===== config.mk =====
export PLATFORM = ihp-sg13g2
export DESIGN_NAME = spi_reg_bridge
export DESIGN_NICKNAME = d
export VERILOG_FILES = /design/src/rtl/spi_reg_pkg.sv /design/src/rtl/spi_sync_edge.sv /design/src/rtl/spi_reg_bridge.sv
export SDC_FILE = /design/constraint.sdc
export NUM_CORES = 1
export LEC_CHECK = 0
export BUFFER_PORTS_ARGS = -buffer_cell sg13g2_buf_2
export CAP_MARGIN = 20
export CORE_MARGIN = 18
export CORE_UTILIZATION = 63
export CTS_BUF_LIST = sg13g2_buf_8
export DETAILED_ROUTE_END_ITERATION = 8
export GPL_TIMING_DRIVEN = 1
export MAX_ROUTING_LAYER = Metal4
export PLACE_DENSITY = 0.89
export SLEW_MARGIN = 5
export SYNTH_ARGS = -nofsm -noshare
export SYNTH_HDL_FRONTEND = slang
export SYNTH_SLANG_ARGS = --single-unit

===== constraint.sdc =====
create_clock -name busClk -period 2.4 [get_ports busClk]
set_input_delay 0.12 -clock busClk [delete_from_list [all_inputs] [get_ports busClk]]
set_output_delay 0.12 -clock busClk [all_outputs]
set_load 0.01 [all_outputs]

===== src/rtl/spi_reg_pkg.sv =====
// Shared constants and state encoding for the SPI-to-register-bus bridge.
package spi_reg_pkg;

  localparam int CMD_RD_BIT     = 7;
  localparam int BYTES_PER_WORD = 4;
  localparam int DATA_W         = 8 * BYTES_PER_WORD;

  // Data bytes arrive most-significant lane first.
  localparam logic [1:0] LANE_FIRST = 2'd3;
  localparam logic [1:0] LANE_LAST  = 2'd0;

  typedef enum logic [1:0] {
    ST_IDLE,
    ST_CMD,
    ST_WR,
    ST_RD
  } state_t;

endpackage


===== src/rtl/spi_sync_edge.sv =====
// Multi-flop synchronizer for one asynchronous pin with registered
// single-cycle rise/fall pulses taken from the last two stages.
module spi_sync_edge #(
  parameter int SYNC_STAGES = 3
) (
  input  logic busClk,
  input  logic reset,
  input  logic din,
  output logic level,
  output logic rise,
  output logic fall
);

  logic [SYNC_STAGES-1:0] sync_reg;
  logic                   rise_reg;
  logic                   fall_reg;

  always_ff @(posedge busClk) begin
    if (reset) begin
      sync_reg <= '0;
      rise_reg <= 1'b0;
      fall_reg <= 1'b0;
    end else begin
      sync_reg <= {sync_reg[SYNC_STAGES-2:0], din};
      rise_reg <= sync_reg[SYNC_STAGES-2] & ~sync_reg[SYNC_STAGES-1];
      fall_reg <= ~sync_reg[SYNC_STAGES-2] & sync_reg[SYNC_STAGES-1];
    end
  end

  assign level = sync_reg[SYNC_STAGES-1];
  assign rise  = rise_reg;
  assign fall  = fall_reg;

endmodule


===== src/rtl/spi_reg_bridge.sv =====
// SPI mode-0 slave that turns command/data frames into byte-lane register
// bus writes and single-cycle register reads returned on MISO.
module spi_reg_bridge
  import spi_reg_pkg::*;
#(
  parameter int ADDR_W      = 5,
  parameter int SYNC_STAGES = 3
) (
  input  logic              busClk,
  input  logic              reset,
  input  logic              spiSclk,
  input  logic              spiCsn,
  input  logic              spiMosi,
  output logic              spiMiso,
  output logic              spiMisoEn,
  output logic              cs,
  output logic [ADDR_W-1:0] addr,
  output logic [DATA_W-1:0] dataIn,
  output logic              wr0,
  output logic              wr1,
  output logic              wr2,
  output logic              wr3,
  input  logic [DATA_W-1:0] dataOut
);

  logic sclk_s, sclk_rise, sclk_fall;
  logic csn_s, csn_rise, csn_fall;
  logic [SYNC_STAGES-1:0] mosi_sync_reg;
  logic mosi_s;

  spi_sync_edge #(.SYNC_STAGES(SYNC_STAGES)) u_sclk_sync (
    .busClk (busClk),
    .reset  (reset),
    .din    (spiSclk),
    .level  (sclk_s),
    .rise   (sclk_rise),
    .fall   (sclk_fall)
  );

  spi_sync_edge #(.SYNC_STAGES(SYNC_STAGES)) u_csn_sync (
    .busClk (busClk),
    .reset  (reset),
    .din    (spiCsn),
    .level  (csn_s),
    .rise   (csn_rise),
    .fall   (csn_fall)
  );

  always_ff @(posedge busClk) begin
    if (reset) mosi_sync_reg <= '0;
    else       mosi_sync_reg <= {mosi_sync_reg[SYNC_STAGES-2:0], spiMosi};
  end
  assign mosi_s = mosi_sync_reg[SYNC_STAGES-1];

  state_t              state_reg;
  logic [2:0]          bit_cnt_reg;
  logic [1:0]          byte_idx_reg;
  logic [6:0]          shift_reg;
  logic [7:0]          shift_next;
  logic [DATA_W-1:0]   miso_shift_reg;
  logic                rd_load_reg;
  logic                skip_fall_reg;
  logic                wr_done_reg;
  logic                cs_reg;
  logic [3:0]          wr_reg;
  logic                miso_en_reg;
  logic [ADDR_W-1:0]   addr_reg;
  logic [DATA_W-1:0]   data_in_reg;

  assign shift_next = {shift_reg, mosi_s};

  always_ff @(posedge busClk) begin
    if (reset) begin
      state_reg      <= ST_IDLE;
      bit_cnt_reg    <= '0;
      byte_idx_reg   <= LANE_FIRST;
      shift_reg      <= '0;
      miso_shift_reg <= '0;
      rd_load_reg    <= 1'b0;
      skip_fall_reg  <= 1'b0;
      wr_done_reg    <= 1'b0;
      cs_reg         <= 1'b0;
      wr_reg         <= '0;
      miso_en_reg    <= 1'b0;
      addr_reg       <= '0;
      data_in_reg    <= '0;
    end else begin
      cs_reg <= 1'b0;
      wr_reg <= '0;
      if (csn_s) begin
        // Frame end or abort: partial bytes are simply dropped.
        state_reg     <= ST_IDLE;
        bit_cnt_reg   <= '0;
        rd_load_reg   <= 1'b0;
        skip_fall_reg <= 1'b0;
        miso_en_reg   <= 1'b0;
        if (csn_rise) miso_shift_reg <= '0;
      end else begin
        case (state_reg)
          ST_IDLE: begin
            // A frame starts only on a fresh csn fall with sclk at its mode-0 idle level.
            if (csn_fall && !sclk_s) begin
              state_reg   <= ST_CMD;
              bit_cnt_reg <= '0;
            end
          end
          ST_CMD: begin
            if (sclk_rise) begin
              shift_reg   <= shift_next[6:0];
              bit_cnt_reg <= bit_cnt_reg + 3'd1;
              if (bit_cnt_reg == 3'd7) begin
                addr_reg <= shift_next[ADDR_W-1:0];
                if (shift_next[CMD_RD_BIT]) begin
                  state_reg     <= ST_RD;
                  cs_reg        <= 1'b1;
                  rd_load_reg   <= 1'b1;
                  skip_fall_reg <= 1'b1;
                  miso_en_reg   <= 1'b1;
                end else begin
                  state_reg    <= ST_WR;
                  byte_idx_reg <= LANE_FIRST;
                  wr_done_reg  <= 1'b0;
                end
              end
            end
          end
          ST_WR: begin
            if (sclk_rise && !wr_done_reg) begin
              shift_reg   <= shift_next[6:0];
              bit_cnt_reg <= bit_cnt_reg + 3'd1;
              if (bit_cnt_reg == 3'd7) begin
                data_in_reg[{byte_idx_reg, 3'b000} +: 8] <= shift_next;
                cs_reg               <= 1'b1;
                wr_reg[byte_idx_reg] <= 1'b1;
                if (byte_idx_reg == LANE_LAST) wr_done_reg  <= 1'b1;
                else                           byte_idx_reg <= byte_idx_reg - 2'd1;
              end
            end
          end
          ST_RD: begin
            // dataOut is valid during the cs cycle, so capture at its end.
            if (rd_load_reg) begin
              miso_shift_reg <= dataOut;
              rd_load_reg    <= 1'b0;
            end else if (sclk_fall) begin
              // The fall closing the command byte launches bit 31 rather than shifting.
              if (skip_fall_reg) skip_fall_reg  <= 1'b0;
              else               miso_shift_reg <= {miso_shift_reg[DATA_W-2:0], 1'b0};
            end
          end
          default: state_reg <= ST_IDLE;
        endcase
      end
    end
  end

  assign spiMiso   = miso_shift_reg[DATA_W-1];
  assign spiMisoEn = miso_en_reg;
  assign cs        = cs_reg;
  assign addr      = addr_reg;
  assign dataIn    = data_in_reg;
  assign wr0       = wr_reg[0];
  assign wr1       = wr_reg[1];
  assign wr2       = wr_reg[2];
  assign wr3       = wr_reg[3];

endmodule


==> results of run 1 <==
cell type report:
class | instances | area, µm²
inverters | 9 | 49.0
tie cells | 105 | 762
clock buffers | 17 | 401
fillers | 589 | 3250
flip-flops and latches | 105 | 5140
clock inverters | 7 | 38.1
multi-input cells | 346 | 3490
repair buffers | 130 | 1090
critical path: stages, from the launching register on:
cell and delay (ns):
dfrbpq_1 0.23, nand3_1 0.22, nor4_2 0.34, buf_1 0.23
buf_1 0.20, nand3_1 0.14, a21oi_1 0.10
layer usage:
metal / wire [µm] / track usage (%) / vias to the layer above / share of wire (%)
Metal1: - / - / 2167 / -
Metal2: 9330 / 25.7 / 1912 / 54
Metal3: 7210 / 14.1 / 149 / 42
Metal4: 675 / 0 / 0 / 3.9
Metal5: 0 / - / - / 0
power breakdown:
| group | total (mW) | internal [mW] | switching (mW) |
|---|---|---|---|
| Combinational | 0.0709 | 0.0234 | 0.0475 |
| Sequential | 2.37 | 2.37 | 0.00296 |
| Clock | 0.944 | 0.525 | 0.418 |
placed cells by master, fill, tap and decap left out, types with 16 or more instances in the layout:
cell type,count
buf_1,50
buf_2,80
buf_8,17
o21ai_1,38
tiehi,105
mux2_1,39
nor2b_1,21
inv_1,16
nand2_1,42
nand3_1,72
dfrbpq_1,105
a21oi_1,78
stage by stage:
step                      instances  worst slack, ns
after CTS                       719            0.854
after floorplan                 612             1.35
final                           719            0.818
after global placement          695             1.03
after global routing            719            0.678
after detailed placement        695            0.863
logic make-up (layout without fill, tap and decap cells):
family,Yosys count,after routing
and+or+nand+nor,183,183
AOI/OAI and AO/OA,124,124
DFF,105,105
buffers and inverters,56,163
muxes,39,39
other,1,105
how the worst max path moves through the flow:
stage                     slack (ns)                       to
after floorplan                 1.35  dataIn[31]$_SDFFE_PP0P_
after global placement          1.03  dataIn[24]$_SDFFE_PP0P_
after detailed placement        0.86  dataIn[17]$_SDFFE_PP0P_
after CTS                       0.85  dataIn[17]$_SDFFE_PP0P_
after global routing            0.68  dataIn[17]$_SDFFE_PP0P_
final                           0.82  dataIn[27]$_SDFFE_PP0P_
==> flow_summary_export.csv, run 1 <==
group,metric,value,unit
sta,fmax,632,MHz
hold_path,worstHoldStart,"spiMosi",
sta,whs,0.0422,ns
finish,syn_to_final_growth,17.6,%
worst_setup_path,crit_arrival,1.68,ns
worst_setup_path,cp-startpoint,"bit_cnt_reg[1]$_SDFFE_PP0P_",
worst_setup_path,start_kind,"flip-flop",
clocking,cts.sinks,105,
status,violations,"fanout limit",
clocking,clkTransAtPathRegs,0.03,ns
detailed_routing,drc,0,
worst_setup_path,cp_max_fo,8,
sta,relSlewSlack,84.5,%
synthesis,synth_common_cells,"105 x dfrbpq_1, 78 x a21oi_1, 72 x nand3_1",
synthesis,yosysTopAreaCell,"dfrbpq_1",
finish,drive_gt1_share,14.3,%
power_and_ir_drop,finalPower,3.39,mW
sta,timing.setup.tns,0,ns
clocking,cts-root-buf,"buf_8",
synthesis,synth_top_area_share,55.1,%
global_routing,antenna_found_initial,0,
hold_path,hold_path.class,"input port to flip-flop",
floorplan,rows,31,
floorplan,start_util,65.6,%
clocking,clockBufferDepth,2,
clocking,numCtsBuffers,17,
synthesis,synth.most_common_cell,"dfrbpq_1",
power_and_ir_drop,p_leak,265,nW
finish,finish.utilization,77.1,%
clocking,post_cts_resized,0,
sta,rsz0062_at_grt,"no",
sta,period_share,65.9,%
floorplan,n_tap_cell,0,
clocking,clkLatencyLatePin,0.23,ns
placement,placed_area,0.0105,mm²
synthesis,syn-cell-area,0.00933,mm²
synthesis,ys_seq_area_share,55.1,%
power_and_ir_drop,vdd_drop_max,4.84,mV
synthesis,avgSynthCellArea,18.4,µm²
worst_setup_path,r2r_cells,6,
sta,fin_worst_skew,0.00392,ns
finish,diodes,0,
global_routing,grt-ovfl-total,0,
synthesis,synthTopCellsByArea,"dfrbpq_1 55%, a21oi_1 7.6%, mux2_1 7.6%",
synthesis,synth-simple-area-share,17.5,%
detailed_routing,ant_nets,0,
floorplan,io_pins,81,
synthesis,synth-xor-area-share,0,%
placement,gp_congestion,0.589,
synthesis,synth_cell_types,34,
clocking,cts_tree,"built",
placement,io_buffers,80,
floorplan,die_w,158,µm
worst_setup_path,timing.rr.end,"dataIn[27]$_SDFFE_PP0P_",
floorplan,die-area,0.0249,mm²
hold_path,hold_end,"mosi_sync_reg[0]$_SDFF_PP0_",
worst_setup_path,ff2ff_setup_slack,0.82,ns
synthesis,syn_inst,508,
synthesis,synth_comb_area_leader,"simple AND/OR/NAND/NOR gates",
synthesis,ys_ff_latch,105,
global_routing,first_global_vias,4219,
job,drv_cap,0,
detailed_routing,wl_per_cell,23.9,µm
detailed_routing,drt_first_pass_iters,5,
finish,fin_area,0.0110,mm²
synthesis,ys.flop_type,"dfrbpq_1",
floorplan,core_area,0.0142,mm²
sta,finalMaxSlewViolations,0,
floorplan,fp.dieH,158,µm
synthesis,yosys_warnings,1,
hold_path,whs_path_depth,2,
global_routing,grt_max_degree,17,
finish,nNetsFinal,751,
placement,hpwl,13500,µm
worst_setup_path,required,2.50,ns
synthesis,synth.area.mux_share,7.58,%
worst_setup_path,crit_type,"flip-flop to flip-flop",
detailed_routing,drt-initial-drc-count,251,
clocking,htree_levels,4,
worst_setup_path,r2r-start,"bit_cnt_reg[1]$_SDFFE_PP0P_",
sta,drv_fanout,1,
clocking,cts_setup_buffers,0,
clocking,postCtsHoldBufs,0,
power_and_ir_drop,p_per_area,309,mW/mm²
global_routing,grt_usage,13.4,%
sta,finalHoldViolCount,0,
status,status,"finished with violations",
synthesis,synth-compound-area-share,12.4,%
detailed_routing,wirelength,17200,µm
sta,tightest_slew,0.388,ns
detailed_routing,viasPerCell,5.88,
sta,period_needed,1.58,ns
worst_setup_path,cp-end-kind,"flip-flop",
detailed_routing,vias,4228,
global_routing,grt_first_pass_wirelength,27500,µm
sta,final-setup-viol-count,0,
No activity file was read; power rests on OpenSTA's default activity.
==> inputs of run 2 (changes only) <==
- CORE_UTILIZATION: 63 -> 58
- PLACE_DENSITY: 0.89 -> 0.83
- clock period: 2.4 -> 1.6 ns (I/O delays scaled with it)
==> run 2 against run 1 <==
  * The run still ends with fanout limit unresolved
  * Via count is 3.4% lower
  * Non-clock buffer count is 6 higher
  * Highest routed layer unchanged
  * Critical path type unchanged
  * Critical endpoint is now dataIn[24]$_SDFFE_PP0P_
  * Sequential share of layout area is 0.32 points lower
  * Largest power group unchanged
  * Global-route usage is 0.95 points lower
==> flow_summary_export.csv, run 2 (synthesized netlist as in run 1, its figures left out) <==
group,metric,value,unit
status,status,"finished with violations",
status,violations,"fanout limit",
worst_setup_path,timing.rr.end,"dataIn[24]$_SDFFE_PP0P_",
clocking,clkTransAtPathRegs,0.03,ns
finish,final_cells,725,
floorplan,die-area,0.0265,mm²
global_routing,grt-ovfl-total,0,
finish,seq_area,0.00514,mm²
clocking,cts_tree,"built",
worst_setup_path,cp-end-kind,"flip-flop",
detailed_routing,wl_per_cell,23.3,µm
placement,placed_cells,698,
placement,gp_congestion,0.597,
global_routing,grt_usage,12.4,%
clocking,clockBufferDepth,2,
sta,finalMaxSlewViolations,0,
finish,nNetsFinal,757,
global_routing,grt_first_pass_wirelength,27800,µm
finish,syn_to_final_growth,18.4,%
worst_setup_path,crit_type,"flip-flop to flip-flop",
worst_setup_path,start_kind,"flip-flop",
sta,timing.setup.tns,0,ns
sta,rsz0062_at_grt,"no",
power_and_ir_drop,vdd_drop_max,7.73,mV
finish,diodes,0,
worst_setup_path,cp-endpoint,"dataIn[24]$_SDFFE_PP0P_",
detailed_routing,ant_nets,0,
clocking,numCtsBuffers,17,
worst_setup_path,cp-startpoint,"bit_cnt_reg[1]$_SDFFE_PP0P_",
clocking,clkLatencyLatePin,0.23,ns
sta,relSlewSlack,85.6,%
finish,drive_gt1_share,14.5,%
power_and_ir_drop,p_sw,687,µW
hold_path,hold_path.class,"input port to flip-flop",
clocking,htree_levels,4,
power_and_ir_drop,p_per_area,459,mW/mm²
sta,fin_worst_skew,0.00718,ns
power_and_ir_drop,pwr-share-clk,27.6,%
sta,fmax,694,MHz
worst_setup_path,cp_max_fo,8,
global_routing,antenna_found_initial,0,
floorplan,n_tap_cell,0,
worst_setup_path,r2r-start,"bit_cnt_reg[1]$_SDFFE_PP0P_",
finish,multiInputGateArea,0.00349,mm²
worst_setup_path,r2r_cells,6,
job,drv_cap,0,
detailed_routing,drc,0,
floorplan,rows,33,
worst_setup_path,required,1.70,ns
placement,hpwl,13200,µm
power_and_ir_drop,p_leak,354,nW
sta,drv_fanout,1,
detailed_routing,wirelength,16900,µm
power_and_ir_drop,power.share.switching,13.6,%
sta,period_needed,1.44,ns
power_and_ir_drop,power_frac_comb,2.2,%
worst_setup_path,crit_arrival,1.54,ns
finish,layout_common_cells,"105 x dfrbpq_1, 105 x tiehi, 82 x buf_2",
sta,final-setup-viol-count,0,
power_and_ir_drop,p_seq_share,70.2,%
placement,io_buffers,80,
worst_setup_path,ff2ff_setup_slack,0.16,ns
detailed_routing,drt_first_pass_iters,4,
floorplan,start_util,59.3,%
finish,fill_cells,720,
sta,period_share,90.0,%
clocking,cts.sinks,105,
floorplan,io_pins,81,
detailed_routing,viasPerCell,5.63,
clocking,cts-root-buf,"buf_8",
floorplan,fp.dieH,163,µm
clocking,post_cts_resized,0,
detailed_routing,drt-initial-drc-count,153,
floorplan,core_area,0.0157,mm²
floorplan,die_w,163,µm
sta,tightest_slew,0.361,ns
sta,finalHoldViolCount,0,
power_and_ir_drop,power.internal,4.38,mW
detailed_routing,vias,4085,
global_routing,grt_max_degree,17,
global_routing,first_global_vias,4270,
==> run 2: cell types whose count changed in the layout (fill, tap and decap cells not counted), sizes merged <==
cell,delta
buf,+3
dlygate4sd3,+3
==> run 2: worst min path at each step <==
stage / from / endpoint / cells after the start
3_3_place_gp: spiMosi / mosi_sync_reg[0]$_SDFF_PP0_ / 2
5_1_grt: reset / u_csn_sync.sync_reg[1]$_SDFF_PP0_ / 2
6_report: reset / u_csn_sync.sync_reg[1]$_SDFF_PP0_ / 2
3_5_place_dp: spiMosi / mosi_sync_reg[0]$_SDFF_PP0_ / 2
4_1_cts: spiCsn / u_csn_sync.sync_reg[0]$_SDFF_PP0_ / 2
2_1_floorplan: spiMosi / mosi_sync_reg[0]$_SDFF_PP0_ / 1
==> run 2: stage by stage <==
stage                     cell area [µm²]  hold slack (ns)  total power [mW]  setup WS, ns  utilization [%]
after floorplan                     10100            0.170              3.65         0.548                -
after global placement              10600            0.236              3.69         0.337             67.1
after detailed placement            10600            0.234              3.70         0.218             67.1
after CTS                           11000         0.000626              5.09         0.190             70.1
final                               11100           0.0267              5.07         0.160             70.2
after global routing                11100           0.0309              5.20        0.0401             70.2
==> run 2: timing repair <==
item / 4_1_cts / 5_1_grt
endpoints found under the setup margin: 0 / 0
hold buffers: 2 / 1
setup buffers: 0 / 0
endpoints found under the hold margin: 2 / 1
==> run 2: power by group through the flow <==
stage / logic (mW) / clock network, mW / registers [mW]
global placement: 0.0980 / 0 / 3.59
detailed placement: 0.101 / 0 / 3.59
finish: 0.110 / 1.40 / 3.56
CTS: 0.104 / 1.43 / 3.56
global route: 0.126 / 1.52 / 3.56
floorplan: 0.0612 / 0 / 3.59
==> run 2: critical path, stage by stage (launching register included) <==
cell	delay, ns
dfrbpq_1	0.23
nand3_1	0.24
nor4_2	0.22
buf_1	0.20
buf_1	0.21
nand3_1	0.14
a21oi_1	0.08
==> run 2: layout make-up <==
cell class                 instances  share of cell area (%)
clock buffer                      17                    3.63
tie                              105                    6.90
inverter                           9                   0.443
sequential                       105                    46.5
clock inverter                     7                   0.345
multi-input combinational        346                    31.6
timing repair buffer             136                    10.5
==> run 2: metal layers <==
| metal | vias to the layer above | global-route usage, % | wire length (µm) |
|---|---|---|---|
| Metal5 | - | - | 0 |
| Metal4 | 0 | 0.0172 | 631 |
| Metal3 | 131 | 13.3 | 7100 |
| Metal2 | 1776 | 23.7 | 9150 |
| Metal1 | 2178 | - | - |
==> inputs of run 3 (changes only) <==
- BUFFER_PORTS_ARGS: -buffer_cell sg13g2_buf_2 -> default
- CORE_UTILIZATION: 58 -> 63
- DONT_BUFFER_PORTS: default -> 1
==> run 3 against run 2 <==
  * The flow still finishes with violations (fanout limit)
  * Non-clock buffer count down 73
  * Register-to-register slack improved by 0.03 ns
  * Via count shrank 3.9%
  * Clock skew down 0.0019 ns
  * Count of clock-buffer cells in the layout unchanged
==> flow_summary_export.csv, run 3 (synthesized netlist as in run 1, its figures left out) <==
group,metric,value,unit
worst_setup_path,required,1.71,ns
sta,finalHoldViolCount,0,
placement,io_buffers,0,
hold_path,whs_path_depth,2,
global_routing,grt-ovfl-total,0,
clocking,clkTransAtPathRegs,0.03,ns
worst_setup_path,cp-end-kind,"flip-flop",
clocking,clockBufferDepth,2,
job,drv_cap,0,
sta,drv_fanout,1,
floorplan,die_w,158,µm
detailed_routing,wirelength,16500,µm
clocking,cts-root-buf,"buf_8",
sta,finalMaxSlewViolations,0,
detailed_routing,drc,0,
worst_setup_path,crit_family,"simple AND/OR/NAND/NOR gates",
finish,drive_gt1_share,3.83,%
global_routing,grt_max_degree,79,
floorplan,core_area,0.0142,mm²
floorplan,fp.dieH,158,µm
floorplan,start_util,65.6,%
sta,relSlewSlack,84.3,%
sta,period_needed,1.41,ns
clocking,cts_tree,"built",
hold_path,hold_end,"u_sclk_sync.fall$_SDFF_PP0_",
worst_setup_path,start_kind,"flip-flop",
global_routing,grt_usage,12.2,%
floorplan,io_pins,81,
worst_setup_path,crit_arrival,1.52,ns
sta,final-setup-viol-count,0,
finish,diodes,0,
hold_path,worstHoldStart,"reset",
detailed_routing,wl_per_cell,25.3,µm
detailed_routing,viasPerCell,6.02,
clocking,numCtsBuffers,17,
detailed_routing,drt_first_pass_iters,4,
status,violations,"fanout limit",
sta,tightest_slew,0.394,ns
worst_setup_path,crit_type,"flip-flop to flip-flop",
clocking,cts.sinks,105,
global_routing,grt_first_pass_wirelength,25000,µm
sta,timing.setup.tns,0,ns
floorplan,die-area,0.0249,mm²
power_and_ir_drop,p_leak,291,nW
hold_path,hold_path.class,"input port to flip-flop",
worst_setup_path,critPathBufInv,1,
placement,placed_area,0.00977,mm²
placement,hpwl,11600,µm
worst_setup_path,r2r_cells,5,
status,status,"finished with violations",
global_routing,first_global_vias,3816,
clocking,post_cts_resized,0,
power_and_ir_drop,vdd_drop_max,7.49,mV
worst_setup_path,slowest_stage,"or4_1",
clocking,clkLatencyLatePin,0.23,ns
finish,nNetsFinal,684,
global_routing,antenna_found_initial,0,
floorplan,rows,31,
worst_setup_path,timing.rr.end,"dataIn[0]$_SDFFE_PP0P_",
worst_setup_path,ff2ff_setup_slack,0.19,ns
worst_setup_path,r2r-start,"bit_cnt_reg[2]$_SDFFE_PP0P_",
detailed_routing,ant_nets,0,
sta,rsz0062_at_grt,"no",
finish,fin_area,0.0104,mm²
worst_setup_path,path_cells,"nand3_1, or4_1, buf_1, o21ai_1, a21oi_1",
worst_setup_path,cp_max_fo,8,
sta,period_share,88.1,%
sta,fmax,710,MHz
detailed_routing,drt-initial-drc-count,186,
detailed_routing,vias,3925,
sta,fin_worst_skew,0.00523,ns
floorplan,n_tap_cell,0,
worst_setup_path,critical-path-max-stage-delay,0.35,ns
clocking,htree_levels,4,
finish,layout_common_cells,"105 x dfrbpq_1, 105 x tiehi, 78 x a21oi_1",
placement,gp_congestion,0.571,
finish,syn_to_final_growth,11.8,%
power_and_ir_drop,p_per_area,485,mW/mm²
[run 3: cell count changes in the layout (fill, tap and decap cells not counted)]
cell and change:
buf_2 -81, buf_8 +1, dlygate4sd3_1 +5, buf_1 +2
[run 3: routing by layer]
layer   global-route usage (%)  up-vias  wire, µm
Metal2                    23.6     1774      9000
Metal5                       -        -         0
Metal1                       -     2029         -
Metal4                   0.220        0       664
Metal3                    12.7      122      6840
[run 3: cell type report]
class / instances / area (µm²)
Clock buffer: 17 / 401
Clock inverter: 7 / 38.1
Fill cell: 613 / 3790
Inverter: 9 / 49.0
Multi-Input combinational cell: 346 / 3490
Sequential cell: 105 / 5140
Tie cell: 105 / 762
Timing Repair Buffer: 63 / 548
[run 3: metrics by stage]
| stage | power [mW] | setup WS [ns] | utilization, % | hold slack, ns | cells |
|---|---|---|---|---|---|
| 2_1_floorplan | 3.65 | 0.548 | - | 0.170 | 612 |
| 3_3_place_gp | 3.64 | 0.328 | 68.6 | 0.173 | 606 |
| 3_5_place_dp | 3.64 | 0.285 | 68.6 | 0.173 | 606 |
| 4_1_cts | 5.08 | 0.00370 | 72.6 | 0.00230 | 638 |
| 5_1_grt | 5.19 | 0.133 | 73.3 | 0.000650 | 652 |
| 6_report | 5.06 | 0.191 | 73.3 | 0.00825 | 652 |
[run 3: how the worst max path moves through the flow]
stage                                     start                              end  slack (ns)  cells past startpoint
floorplan           bit_cnt_reg[2]$_SDFFE_PP0P_          dataIn[31]$_SDFFE_PP0P_        0.55                      6
global placement    bit_cnt_reg[2]$_SDFFE_PP0P_          dataIn[21]$_SDFFE_PP0P_        0.33                      5
detailed placement  bit_cnt_reg[2]$_SDFFE_PP0P_          dataIn[16]$_SDFFE_PP0P_        0.29                      5
CTS                                       reset  miso_shift_reg[18]$_SDFFE_PP0P_       0.004                      2
global route          state_reg[1]$_SDFFE_PP0P_             addr[1]$_SDFFE_PP0P_        0.13                      6
finish              bit_cnt_reg[2]$_SDFFE_PP0P_           dataIn[0]$_SDFFE_PP0P_        0.19                      5
[run 3: report_power, final]
part,internal (mW),switching (mW)
logic,0.0243,0.0621
clock network,0.788,0.632
registers,3.55,0.00411
total,4.37,0.698
[run 3: repair_timing]
action / 4_1_cts / 5_1_grt
setup buffers: 0 / 0
hold buffers: 8 / 0
hold endpoints to repair: 81 / 0
[run 3: worst register-to-register path, stage by stage, from the launching register on]
cell	delay, ns
dfrbpq_1	0.22
nand3_1	0.23
or4_1	0.35
buf_1	0.21
o21ai_1	0.18
a21oi_1	0.09
